File: src/rtl/alu_issue.sv
// alu_issue: decodes one RV32I integer/branch instruction per cycle into an
// ALU operation and holds it in a single valid/ready output register that
// supports back-to-back issue, downstream stall and flush.

`ifndef ALU_ISSUE_DEFS
`define ALU_ISSUE_DEFS
`define ALU_INST_BUS     3:0
`define ALU_ADD          4'd0
`define ALU_SUB          4'd1
`define ALU_LL           4'd2
`define ALU_RL           4'd3
`define ALU_ARL          4'd4
`define ALU_XOR          4'd5
`define ALU_OR           4'd6
`define ALU_AND          4'd7
`define ALU_CMP_EQ       4'd8
`define ALU_CMP_NEQ      4'd9
`define ALU_CMP_LESS     4'd10
`define ALU_CMP_LESSU    4'd11
`define ALU_CMP_MORE_EQ  4'd12
`define ALU_CMP_MORE_EQU 4'd13
`endif

module alu_issue (
    input  logic                 clk,
    input  logic                 rst,
    input  logic                 inst_valid_i,
    output logic                 inst_ready_o,
    input  logic [31:0]          inst_i,
    input  logic [31:0]          pc_i,
    input  logic [31:0]          rs1_data_i,
    input  logic [31:0]          rs2_data_i,
    input  logic                 flush_i,
    output logic                 alu_valid_o,
    input  logic                 alu_ready_i,
    output logic [`ALU_INST_BUS] alu_inst_o,
    output logic [31:0]          alu_src1_o,
    output logic [31:0]          alu_src2_o,
    output logic [4:0]           rd_o,
    output logic                 rd_we_o,
    output logic                 is_branch_o,
    output logic [31:0]          branch_target_o,
    output logic                 illegal_o
);

    localparam logic [6:0] OPC_OP     = 7'b0110011;
    localparam logic [6:0] OPC_OP_IMM = 7'b0010011;
    localparam logic [6:0] OPC_LUI    = 7'b0110111;
    localparam logic [6:0] OPC_AUIPC  = 7'b0010111;
    localparam logic [6:0] OPC_BRANCH = 7'b1100011;
    localparam logic [6:0] F7_ZERO    = 7'b0000000;
    localparam logic [6:0] F7_ALT     = 7'b0100000;

    logic [6:0]           opcode;
    logic [2:0]           funct3;
    logic [6:0]           funct7;
    logic [31:0]          imm_i;
    logic [31:0]          imm_u;
    logic [31:0]          imm_b;
    logic [31:0]          shamt;

    logic [`ALU_INST_BUS] raw_op;
    logic [31:0]          raw_src1;
    logic [31:0]          raw_src2;
    logic                 raw_legal;
    logic                 raw_writes;
    logic                 raw_branch;

    logic [`ALU_INST_BUS] dec_op;
    logic [31:0]          dec_src1;
    logic [31:0]          dec_src2;
    logic [4:0]           dec_rd;
    logic                 dec_rd_we;
    logic                 dec_branch;
    logic [31:0]          dec_target;
    logic                 dec_illegal;

    logic                 accept;

    assign opcode = inst_i[6:0];
    assign funct3 = inst_i[14:12];
    assign funct7 = inst_i[31:25];
    assign imm_i  = {{20{inst_i[31]}}, inst_i[31:20]};
    assign imm_u  = {inst_i[31:12], 12'b0};
    assign imm_b  = {{19{inst_i[31]}}, inst_i[31], inst_i[7], inst_i[30:25], inst_i[11:8], 1'b0};
    assign shamt  = {27'b0, inst_i[24:20]};

    // A new instruction can enter only when the output slot is empty or being drained, and never during a flush.
    assign inst_ready_o = !flush_i && (!alu_valid_o || alu_ready_i);
    assign accept       = inst_valid_i && inst_ready_o;

    // Raw opcode/funct decode into operation, operands and legality.
    always_comb begin
        raw_op     = `ALU_ADD;
        raw_src1   = 32'd0;
        raw_src2   = 32'd0;
        raw_legal  = 1'b0;
        raw_writes = 1'b0;
        raw_branch = 1'b0;
        case (opcode)
            OPC_OP: begin
                raw_src1   = rs1_data_i;
                raw_src2   = rs2_data_i;
                raw_writes = 1'b1;
                raw_legal  = (funct7 == F7_ZERO) ||
                             ((funct7 == F7_ALT) && ((funct3 == 3'b000) || (funct3 == 3'b101)));
                case (funct3)
                    3'b000:  raw_op = funct7[5] ? `ALU_SUB : `ALU_ADD;
                    3'b001:  raw_op = `ALU_LL;
                    3'b010:  raw_op = `ALU_CMP_LESS;
                    3'b011:  raw_op = `ALU_CMP_LESSU;
                    3'b100:  raw_op = `ALU_XOR;
                    3'b101:  raw_op = funct7[5] ? `ALU_ARL : `ALU_RL;
                    3'b110:  raw_op = `ALU_OR;
                    default: raw_op = `ALU_AND;
                endcase
            end
            OPC_OP_IMM: begin
                raw_src1   = rs1_data_i;
                raw_src2   = imm_i;
                raw_writes = 1'b1;
                raw_legal  = 1'b1;
                case (funct3)
                    3'b000:  raw_op = `ALU_ADD;
                    3'b001: begin
                        raw_op    = `ALU_LL;
                        raw_src2  = shamt;
                        raw_legal = (funct7 == F7_ZERO);
                    end
                    3'b010:  raw_op = `ALU_CMP_LESS;
                    3'b011:  raw_op = `ALU_CMP_LESSU;
                    3'b100:  raw_op = `ALU_XOR;
                    3'b101: begin
                        raw_op    = inst_i[30] ? `ALU_ARL : `ALU_RL;
                        raw_src2  = shamt;
                        raw_legal = (funct7 == F7_ZERO) || (funct7 == F7_ALT);
                    end
                    3'b110:  raw_op = `ALU_OR;
                    default: raw_op = `ALU_AND;
                endcase
            end
            OPC_LUI: begin
                raw_src2   = imm_u;
                raw_writes = 1'b1;
                raw_legal  = 1'b1;
            end
            OPC_AUIPC: begin
                raw_src1   = pc_i;
                raw_src2   = imm_u;
                raw_writes = 1'b1;
                raw_legal  = 1'b1;
            end
            OPC_BRANCH: begin
                raw_src1   = rs1_data_i;
                raw_src2   = rs2_data_i;
                raw_branch = 1'b1;
                raw_legal  = (funct3 != 3'b010) && (funct3 != 3'b011);
                case (funct3)
                    3'b000:  raw_op = `ALU_CMP_EQ;
                    3'b001:  raw_op = `ALU_CMP_NEQ;
                    3'b100:  raw_op = `ALU_CMP_LESS;
                    3'b101:  raw_op = `ALU_CMP_MORE_EQ;
                    3'b110:  raw_op = `ALU_CMP_LESSU;
                    3'b111:  raw_op = `ALU_CMP_MORE_EQU;
                    default: raw_op = `ALU_ADD;
                endcase
            end
            default: begin
                raw_legal = 1'b0;
            end
        endcase
    end

    // Illegal encodings collapse to a harmless add of zeros with no side effects.
    always_comb begin
        dec_op      = `ALU_ADD;
        dec_src1    = 32'd0;
        dec_src2    = 32'd0;
        dec_rd      = 5'd0;
        dec_rd_we   = 1'b0;
        dec_branch  = 1'b0;
        dec_target  = 32'd0;
        dec_illegal = !raw_legal;
        if (raw_legal) begin
            dec_op     = raw_op;
            dec_src1   = raw_src1;
            dec_src2   = raw_src2;
            dec_rd_we  = raw_writes && (inst_i[11:7] != 5'd0);
            dec_rd     = raw_writes ? inst_i[11:7] : 5'd0;
            dec_branch = raw_branch;
            dec_target = raw_branch ? (pc_i + imm_b) : 32'd0;
        end
    end

    // Output slot: flush empties it, accept (re)loads it, consume without accept empties it.
    always_ff @(posedge clk or posedge rst) begin
        if (rst) begin
            alu_valid_o     <= 1'b0;
            alu_inst_o      <= '0;
            alu_src1_o      <= 32'd0;
            alu_src2_o      <= 32'd0;
            rd_o            <= 5'd0;
            rd_we_o         <= 1'b0;
            is_branch_o     <= 1'b0;
            branch_target_o <= 32'd0;
            illegal_o       <= 1'b0;
        end else if (flush_i) begin
            alu_valid_o     <= 1'b0;
        end else if (accept) begin
            alu_valid_o     <= 1'b1;
            alu_inst_o      <= dec_op;
            alu_src1_o      <= dec_src1;
            alu_src2_o      <= dec_src2;
            rd_o            <= dec_rd;
            rd_we_o         <= dec_rd_we;
            is_branch_o     <= dec_branch;
            branch_target_o <= dec_target;
            illegal_o       <= dec_illegal;
        end else if (alu_ready_i) begin
            alu_valid_o     <= 1'b0;
        end
    end

endmodule

File: config.mk
export PLATFORM = ihp-sg13g2
export DESIGN_NAME = alu_issue
export DESIGN_NICKNAME = d
export VERILOG_FILES = /design/src/rtl/alu_issue.sv
export SDC_FILE = /design/constraint.sdc
export NUM_CORES = 1
export LEC_CHECK = 0
export ABC_AREA = 1
export BUFFER_PORTS_ARGS = -buffer_cell sg13g2_buf_2
export CAP_MARGIN = 20
export CORE_UTILIZATION = 47
export CTS_CLUSTER_SIZE = 5
export DETAILED_ROUTE_END_ITERATION = 7
export PLACE_DENSITY_LB_ADDON = 0.1
export REMOVE_ABC_BUFFERS = 1
export SLEW_MARGIN = 20
export SYNTH_ARGS = -nofsm -noshare
export SYNTH_HDL_FRONTEND = slang
export SYNTH_SLANG_ARGS = --single-unit
export TNS_END_PERCENT = 1
File: constraint.sdc
create_clock -name clk -period 2.37 [get_ports clk]
set_input_delay 0.474 -clock clk [delete_from_list [all_inputs] [get_ports clk]]
set_output_delay 0.474 -clock clk [all_outputs]
set_load 0.02 [all_outputs]
* Yosys cells after proc, flatten, opt, wreduce, memory -nomap -nowiden
Index checks and enable logic that the tools add are counted.
** Cells by class
- Multiplexer cells :: 25
- Eq/ne operators :: 15
- Bitwise gates (word level) :: 1
- $add $sub $neg :: 1
- Reductions and logical operators :: 22
** Operators with widths (number)
- $mux 32 :: 5
- $pmux 32 s3 :: 1
- $pmux 32 s2 :: 1
- $pmux 4 s7 :: 2
- $add 32x32->32 :: 1
- $pmux 4 s6 :: 1
- $eq 7x6->1 const B :: 3
- $eq 7x5->1 const B :: 2
- $eq 3x3->1 const B :: 4
- $pmux 4 s3 :: 1
- $mux 5 :: 2
- $mux 1 :: 8
- $eq 7x7->1 const B :: 1
- $logic_not 7->1 :: 1
- $eq 3x2->1 const B :: 2
- $ne 3x2->1 const B :: 2
- $reduce_or 2->1 :: 3
- $logic_and 1x1->1 :: 5
- $reduce_bool 5->1 :: 1
- $logic_or 1x1->1 :: 4
- $mux 4 :: 1
- $pmux 1 s4 :: 1
- $reduce_or 4->1 :: 1
- $eq 3x1->1 const B :: 1
- other kinds (8) :: 10
** Word-level totals
- Register bits :: 109
- Word-level logic and storage cells :: 73
- Bits of input ports :: 133
- Output and inout bits :: 110

* Depth between registers and ports, before layout
Gate-level depths: netlist (run 1).
- Depth after elaboration :: 6
- Depth in mapped cells :: 26
- Depth with buffers taken out :: 26

* Worst setup path before layout (run 1)
OpenSTA, ideal clock, no wires.
- Kind :: input to register
- Start point :: input inst_i[8]
- End point :: register branch_target_o[30]
- Buffers on the path :: 0
- Slack :: 376 ps
- Cell stages on the path :: 26
- Arrival :: 1878 ps
- Path through :: nand2_2 > inv_4 > a21oi_2 > nand2_2 > nand3_1 > nand2_2 > nand3_1 > nand2_2 > nand3_1 > nand2_2 > nand3_1 > nand2_2 > nand3_1 > nand2_2 > nand2_2 > nand2_2 > nand2_2 > nand2_2 > nand2_2 > nand2_2 > nand2_2 > nand2_2 > nand2_2 > nand2_2 > nand2_2 > nand2_2
** On the way
- Word-level cells in the longest chain between the ends :: 3
** RTL lines
- start: declaration :: RTL line 29 : input logic [31:0] inst_i,
- $add 32x32->32 :: RTL line 191 : dec_target = raw_branch ? (pc_i + imm_b) : 32'd0;
- $mux 32 :: RTL line 191
- $mux 32 :: RTL line 184 : if (raw_legal) begin
- end signal: assignment :: RTL line 217 : branch_target_o <= dec_target;
- end: declaration :: RTL line 42 : output logic [31:0] branch_target_o,
No other way between the ends.
A chain may end at the register's enable or synchronous reset.

* Final worst setup path (run 1)
- Start point :: input pc_i[1]
- End point :: register branch_target_o[28]
** On the way
- Word-level cells in the longest chain between the ends :: 3
** RTL lines
- start: declaration :: RTL line 30 : input logic [31:0] pc_i,
- $add 32x32->32 :: RTL line 191
- $mux 32 :: RTL line 191
- $mux 32 :: RTL line 184
No other way between the ends.

==> flow_metrics.tcl, run 1 <==
set metrics [dict create \
    setup_viol 0 \
    root_buffer "buf_8" \
    synth_common_cells "nand2_1 (140), o21ai_1 (122), dfrbpq_1 (109)" \
    yosysWarnings 1 \
    globalplace.congestion 0.5485 \
    finalHoldViolCount 0 \
    yosys.area.top_type "dfrbpq_1" \
    clock.fmax_ghz 0.5017 \
    syn_area_per_cell_um2 14.43 \
    endpoint_kind "flop" \
    switchingPower_uw 764.5 \
    slew_headroom_pct 84.07 \
    drv_fanout 1 \
    syn2layout_area_growth_pct 28.94 \
    worst_slack_ns 0.3766 \
    cts_tree "done" \
    rows 40 \
    slew_viol_final 0 \
    drive_gt1_share_pct 29.10 \
    maxCapViolCount 0 \
    dp_slack_ns 0.06441 \
    synthCells 794 \
    nets 1242 \
    worstPathRequired_ns 2.55 \
    grt_pass1_wl_um 46150 \
    ys_types 32 \
    power.total_mw 4.424 \
    clock_skew_ns 0.003625 \
    worstMarginPinSlew_ns 0.3995 \
    die_w_um 191.2 \
    placed_area_um2 14010 \
    first_global_vias 6729 \
    netlist_area_um2 11460 \
    p_seq_share_pct 56.4 \
    rsz0062_at_grt "false" \
    combPwrFrac_pct 8.8 \
    portBuffers 242 \
    core_area_um2 23510 \
    yosysMostFrequentCell "nand2_1" \
    clkPwrFrac_pct 34.8 \
    power_switching_share_pct 17.28 \
    criticalPathCategory "in2reg" \
    cts-buffers-inserted 17 \
    insertion_delay_ns 0.30 \
    die_y_um 191.2 \
    initial_core_util_pct 48.73 \
    leakagePower_nw 620.1 \
    postRouteAntennaNets 0 \
    crit_fanout 4 \
    power_density_nw_per_um2 299.4 \
    status "finished, violations left" \
    diodes 0 \
    dr.pass1.iters 5 \
    ys_seq_area_share_pct 46.60 \
    io_pins 243 \
    grt_usage_pct 11.15 \
    period_share_pct 84.11 \
    globalRouteOverflowTotal 0 \
    clock-sinks 109 \
    final_cell_area_um2 14780 \
    dpl.hpwl_um 25380 \
    ys_top_cells_by_area "dfrbpq_1 (47%), o21ai_1 (9.7%), nand2_1 (8.9%)" \
    violations "max-fanout violations" \
    fillerInstances 1326 \
    antenna_found_initial 0 \
    finalNonFillerCells 1110 \
    ys_ff_latch 109 \
    p_int_mw 3.659 \
    cts_setup_buffers 0 \
    post_drt_wl_per_cell_um 27.40 \
    dieArea_um2 36540 \
    cts.reportedPaths.clkPinSlew_ns 0.03 \
    vias 6379 \
    cp.arrival_ns 2.17 \
    synth_top_area_share_pct 46.60 \
    viasPerCell 5.747 \
    dp.cells 1090 \
    synth_ff_type "dfrbpq_1" \
    n_tap_cell 0 \
    htree_levels 4 \
    grt_max_degree 17 \
    route.detailed.drc 0 \
    hold_path.class "reg2reg" \
    cts.hold.buffers_added 0 \
    clockBufferDepth 2 \
    period_needed_ns 1.993 \
    cts.repair.resized 0 \
    ir_drop_mv 9.911 \
    drt-total-wl_um 30420 \
    drt_iter0_drc 322 \
    crit_path_start_kind "input port" \
]
## critical path: stages
cell      delay (ns)
buf_2           0.08
nand2_2         0.07
inv_4           0.03
a21oi_2         0.07
nand2_2         0.05
nand3_1         0.11
nand2_2         0.07
nand3_1         0.11
nand2_2         0.05
nand3_1         0.11
nand2_2         0.05
nand3_1         0.10
nand2_2         0.06
nand3_1         0.08
nand2_2         0.07
nand2_2         0.05
nand2_2         0.06
nand2_2         0.05
nand2_2         0.05
nand2_2         0.05
nand2_2         0.06
nand2b_2        0.06
nand2_1         0.05
nand2_2         0.04
nand3_1         0.04
nand2_1         0.06
## flip-flops by register name (all words and copies together), names as in the netlist
register and cells:
alu_inst_o 4, rd_o 5, alu_src1_o 32, alu_src2_o 32, illegal_o 1, alu_valid_o 1
is_branch_o 1, rd_we_o 1, branch_target_o 32
## cell usage in the layout (no fill, tap or decap)
master,instances
nand3_1,25
xor2_1,18
buf_1,86
and3_1,2
nand2b_2,1
dfrbpq_1,109
a21o_2,1
o21ai_1,122
a22oi_1,38
and2_1,4
nor2_2,3
nand2b_1,3
nor4_1,3
nor3_1,14
buf_4,2
buf_2,249
nor2_1,36
nand2_1,140
nand3b_1,1
buf_16,16
a21o_1,20
xnor2_1,10
a221oi_1,22
inv_1,88
inv_4,3
inv_8,1
buf_8,2
nand4_1,3
nor2b_1,6
a21oi_2,1
a21oi_1,37
inv_2,6
nand2_2,38
## path summary, 6_finish.rpt
kind,from,to,slack [ns],depth (start not counted)
worst max-delay path,pc_i[1],branch_target_o[28],0.38,26
worst min-delay path,alu_src1_o[14],alu_src1_o[14],0.29,2
worst max register to register,alu_valid_o,alu_src2_o[17],0.92,8
worst min register to register,alu_src1_o[14],alu_src1_o[14],0.29,2
max in group asynchronous,rst,alu_src2_o[7],1.20,4
min in group asynchronous,rst,alu_src2_o[17],0.62,2
## layer usage
metal | GRT usage (%) | wire length, µm
Metal5 | 0 | 10
Metal4 | 0 | 617
Metal2 | 27.14 | 16000
Metal3 | 18.32 | 13790
## area by class of cell
| type | count | area (µm²) | area share (%) |
|---|---|---|---|
| sequential | 109 | 5340 | 36.14 |
| multi-input combinational | 548 | 5178 | 35.04 |
| timing repair buffer | 338 | 2936 | 19.87 |
| clock buffer | 17 | 749.3 | 5.071 |
| inverter | 95 | 557.0 | 3.770 |
| clock inverter | 3 | 16.33 | 0.1105 |
## cells by family after synthesis
group / count (synthesis) / synth area share [%]
XOR/XNOR: 28 / 3.547
AND/OR/NAND/NOR: 279 / 20.19
flip-flops: 109 / 46.60
AO/OA/AOI/OAI: 241 / 21.44
buffers and inverters: 137 / 8.218
## through the flow
| step | utilization, % | TNS, ns | hold WS (ns) |
|---|---|---|---|
| floorplan | - | -108.18 | 0.3297 |
| global placement | 59.58 | 0 | 0.2767 |
| detailed placement | 59.58 | 0 | 0.2814 |
| CTS | 62.84 | 0 | 0.2702 |
| global route | 62.84 | 0 | 0.2649 |
| finish | 62.84 | 0 | 0.2854 |
## power by group through the flow
stage          clock network, mW  logic [mW]  registers (mW)
4_1_cts                     1.56       0.386            2.50
3_3_place_gp                   0       0.383            2.52
5_1_grt                     1.63       0.430            2.49
2_1_floorplan                  0       0.200            2.53
6_report                    1.54       0.387            2.50
3_5_place_dp                   0       0.384            2.52
Power figures use the tool's default switching activity.
==> inputs of run 2 (changes only) <==
--- a/config.mk
+++ b/config.mk
@@ -5,10 +5,10 @@
 export SDC_FILE = /design/constraint.sdc
 export NUM_CORES = 1
 export LEC_CHECK = 0
-export ABC_AREA = 1
+export ABC_AREA = 0
 export BUFFER_PORTS_ARGS = -buffer_cell sg13g2_buf_2
 export CAP_MARGIN = 20
-export CORE_UTILIZATION = 47
+export CORE_UTILIZATION = 53
 export CTS_CLUSTER_SIZE = 5
 export DETAILED_ROUTE_END_ITERATION = 7
 export PLACE_DENSITY_LB_ADDON = 0.1
==> constraint.sdc (replaced) <==
create_clock -name clk -period 2.1 [get_ports clk]
set_input_delay 0.42 -clock clk [delete_from_list [all_inputs] [get_ports clk]]
set_output_delay 0.42 -clock clk [all_outputs]
set_load 0.02 [all_outputs]
==> flow_metrics.tcl, run 2 <==
set metrics [dict create \
    violations "max-fanout violations" \
    clockBufferDepth 2 \
    crit_path_top_delay_cell "nor4_1" \
    synth_ff_type "dfrbpq_1" \
    final_common_cell "buf_2" \
    globalRouteOverflowTotal 0 \
    yosys.area.top_type "dfrbpq_1" \
    status "finished, violations left" \
    cts_tree "done" \
    netlist_area_um2 12080 \
    hold_path.class "in2reg" \
    whs_ns 0.2517 \
    htree_levels 4 \
    ys_ff_latch 109 \
    maxCapViolCount 0 \
    final_cell_mix "buf_2 (248), nand2_1 (126), o21ai_1 (118)" \
    die_w_um 186.0 \
    synthMuxAreaShare_pct 2.103 \
    worstMarginPinSlew_ns 0.3378 \
    crit_path_start_kind "input port" \
    grt_usage_pct 11.78 \
    multi_input_area_um2 5866 \
    ys_types 33 \
    diodes 0 \
    antenna_found_initial 0 \
    grt_max_degree 17 \
    final_util_pct 68.40 \
    synth_common_cells "nand2_1 (126), o21ai_1 (118), dfrbpq_1 (109)" \
    dpl.hpwl_um 25490 \
    cp.arrival_ns 1.91 \
    synth_top_area_share_pct 44.21 \
    insertion_delay_ns 0.30 \
    viasPerCell 6.208 \
    drt_iter0_drc 436 \
    post_drt_wl_per_cell_um 28.28 \
    portBuffers 242 \
    cp_top_family "simple AND/OR/NAND/NOR gates" \
    syn_area_per_cell_um2 14.91 \
    ys_top_cells_by_area "dfrbpq_1 (44%), o21ai_1 (8.9%), nand2_1 (7.6%)" \
    n_tap_cell 0 \
    syn2layout_area_growth_pct 25.41 \
    cts-buffers-inserted 17 \
    criticalPathCategory "in2reg" \
    cts.reportedPaths.clkPinSlew_ns 0.03 \
    clock_skew_ns 0.004552 \
    rsz0062_at_grt "false" \
    slew_headroom_pct 86.53 \
    final_cell_area_um2 15150 \
    cts_setup_buffers 0 \
    drt-total-wl_um 31030 \
    cts.hold.buffers_added 0 \
    critPathMaxStageDelay_ns 0.28 \
    dieArea_um2 34590 \
    endpoint_kind "flop" \
    globalplace.congestion 0.5861 \
    finalHoldViolCount 0 \
    synth-compound-area-share_pct 19.99 \
    root_buffer "buf_8" \
    core_area_um2 22150 \
    synth_comb_area_leader "simple AND/OR/NAND/NOR gates" \
    period_needed_ns 1.733 \
    route.detailed.drc 0 \
    r2r_slack_ns 0.77 \
    rows 39 \
    slew_viol_final 0 \
    clock.fmax_ghz 0.5771 \
    drive_gt1_share_pct 25.25 \
    cts.repair.resized 0 \
    period_share_pct 82.52 \
    clock-sinks 109 \
    leakagePower_nw 521.2 \
    io_pins 243 \
    grt_pass1_wl_um 46760 \
    fin_setup_tns_ns 0 \
    critical_path_buf_inv_count 2 \
    dr.pass1.iters 4 \
    synth-xor-area-share_pct 3.245 \
    ys_seq_area_share_pct 44.21 \
    initial_core_util_pct 54.54 \
    setup_viol 0 \
    synthCells 810 \
    yosysWarnings 1 \
    crit_fanout 8 \
    vias 6810 \
    die_y_um 186.0 \
    postRouteAntennaNets 0 \
    nets 1229 \
    reg_top3 "alu_src1_o x32, alu_src2_o x32, branch_target_o x32" \
    seq_area_um2 5340 \
    power_density_nw_per_um2 328.7 \
    fillerInstances 1143 \
    first_global_vias 6939 \
    synthSimpleGateAreaFrac_pct 23.21 \
    ir_drop_mv 12.97 \
    worstPathRequired_ns 2.28 \
    drv_fanout 1 \
    worstPathCellList "buf_2, o21ai_1, a221oi_1, and3_2, a221oi_1, buf_1, nor4_1, nor4_1, or3_1, nand3_1" \
    placed_area_um2 14380 \
    yosysMostFrequentCell "nand2_1" \
]
-- run 2: cell count changes in the layout (fill, tap and decap cells not counted), moves of 9 or more --
cell      previous run  this run
inv_1               88        24
nand2_2             38         2
a21oi_1             37        18
a22oi_1             38        57
nand2b_1             3        21
buf_1               86       101
mux2_1               0        14
nand2_1            140       126
nand4_1              3        16
or2_1                0        12
nand3b_1             1        10
xor2_1              18         9
-- run 2: final cells by class --
type,instances,share of cell area [%]
Sequential cell,109,35.25
Timing Repair Buffer,354,20.23
Clock inverter,3,0.1078
Multi-Input combinational cell,593,38.72
Inverter,21,0.7545
Clock buffer,17,4.946
-- run 2: cell families (layout without fill, tap and decap cells) --
group                  after synthesis  in the layout
AO/OA/AOI/OAI                      234            234
XOR/XNOR                            27             27
buffers and inverters              108            395
flip-flops                         109            109
multiplexers                        14             14
AND/OR/NAND/NOR                    318            318
-- run 2: final timing paths --
path	start	endpoint	cells past startpoint
max reg2reg	alu_valid_o	branch_target_o[20]	7
min reg2reg	alu_src2_o[16]	alu_src2_o[16]	2
min in group asynchronous	rst	alu_valid_o	2
max	inst_i[11]	branch_target_o[29]	10
min	flush_i	alu_valid_o	2
max in group asynchronous	rst	illegal_o	4
-- run 2: metal layers --
layer	vias up	wire length (µm)	track usage, %
Metal1	3525	-	-
Metal2	3123	15940	28.76
Metal3	159	14230	19.26
Metal4	3	836	0
Metal5	-	13	0
-- run 2: through the flow --
stage          setup WS (ns)  power (mW)  cells
2_1_floorplan         -1.219       3.044    723
3_3_place_gp          0.1005       3.250   1076
3_5_place_dp         0.07649       3.254   1077
4_1_cts               0.3825       4.995   1097
5_1_grt               0.1944       5.106   1097
6_report              0.3672       4.981   1097
-- run 2: power by group --
part | internal (mW) | switching [mW] | total (mW)
logic | 0.168 | 0.240 | 0.408
registers | 2.82 | 0.00421 | 2.82
clock network | 1.14 | 0.605 | 1.75
total | 4.13 | 0.848 | 4.98
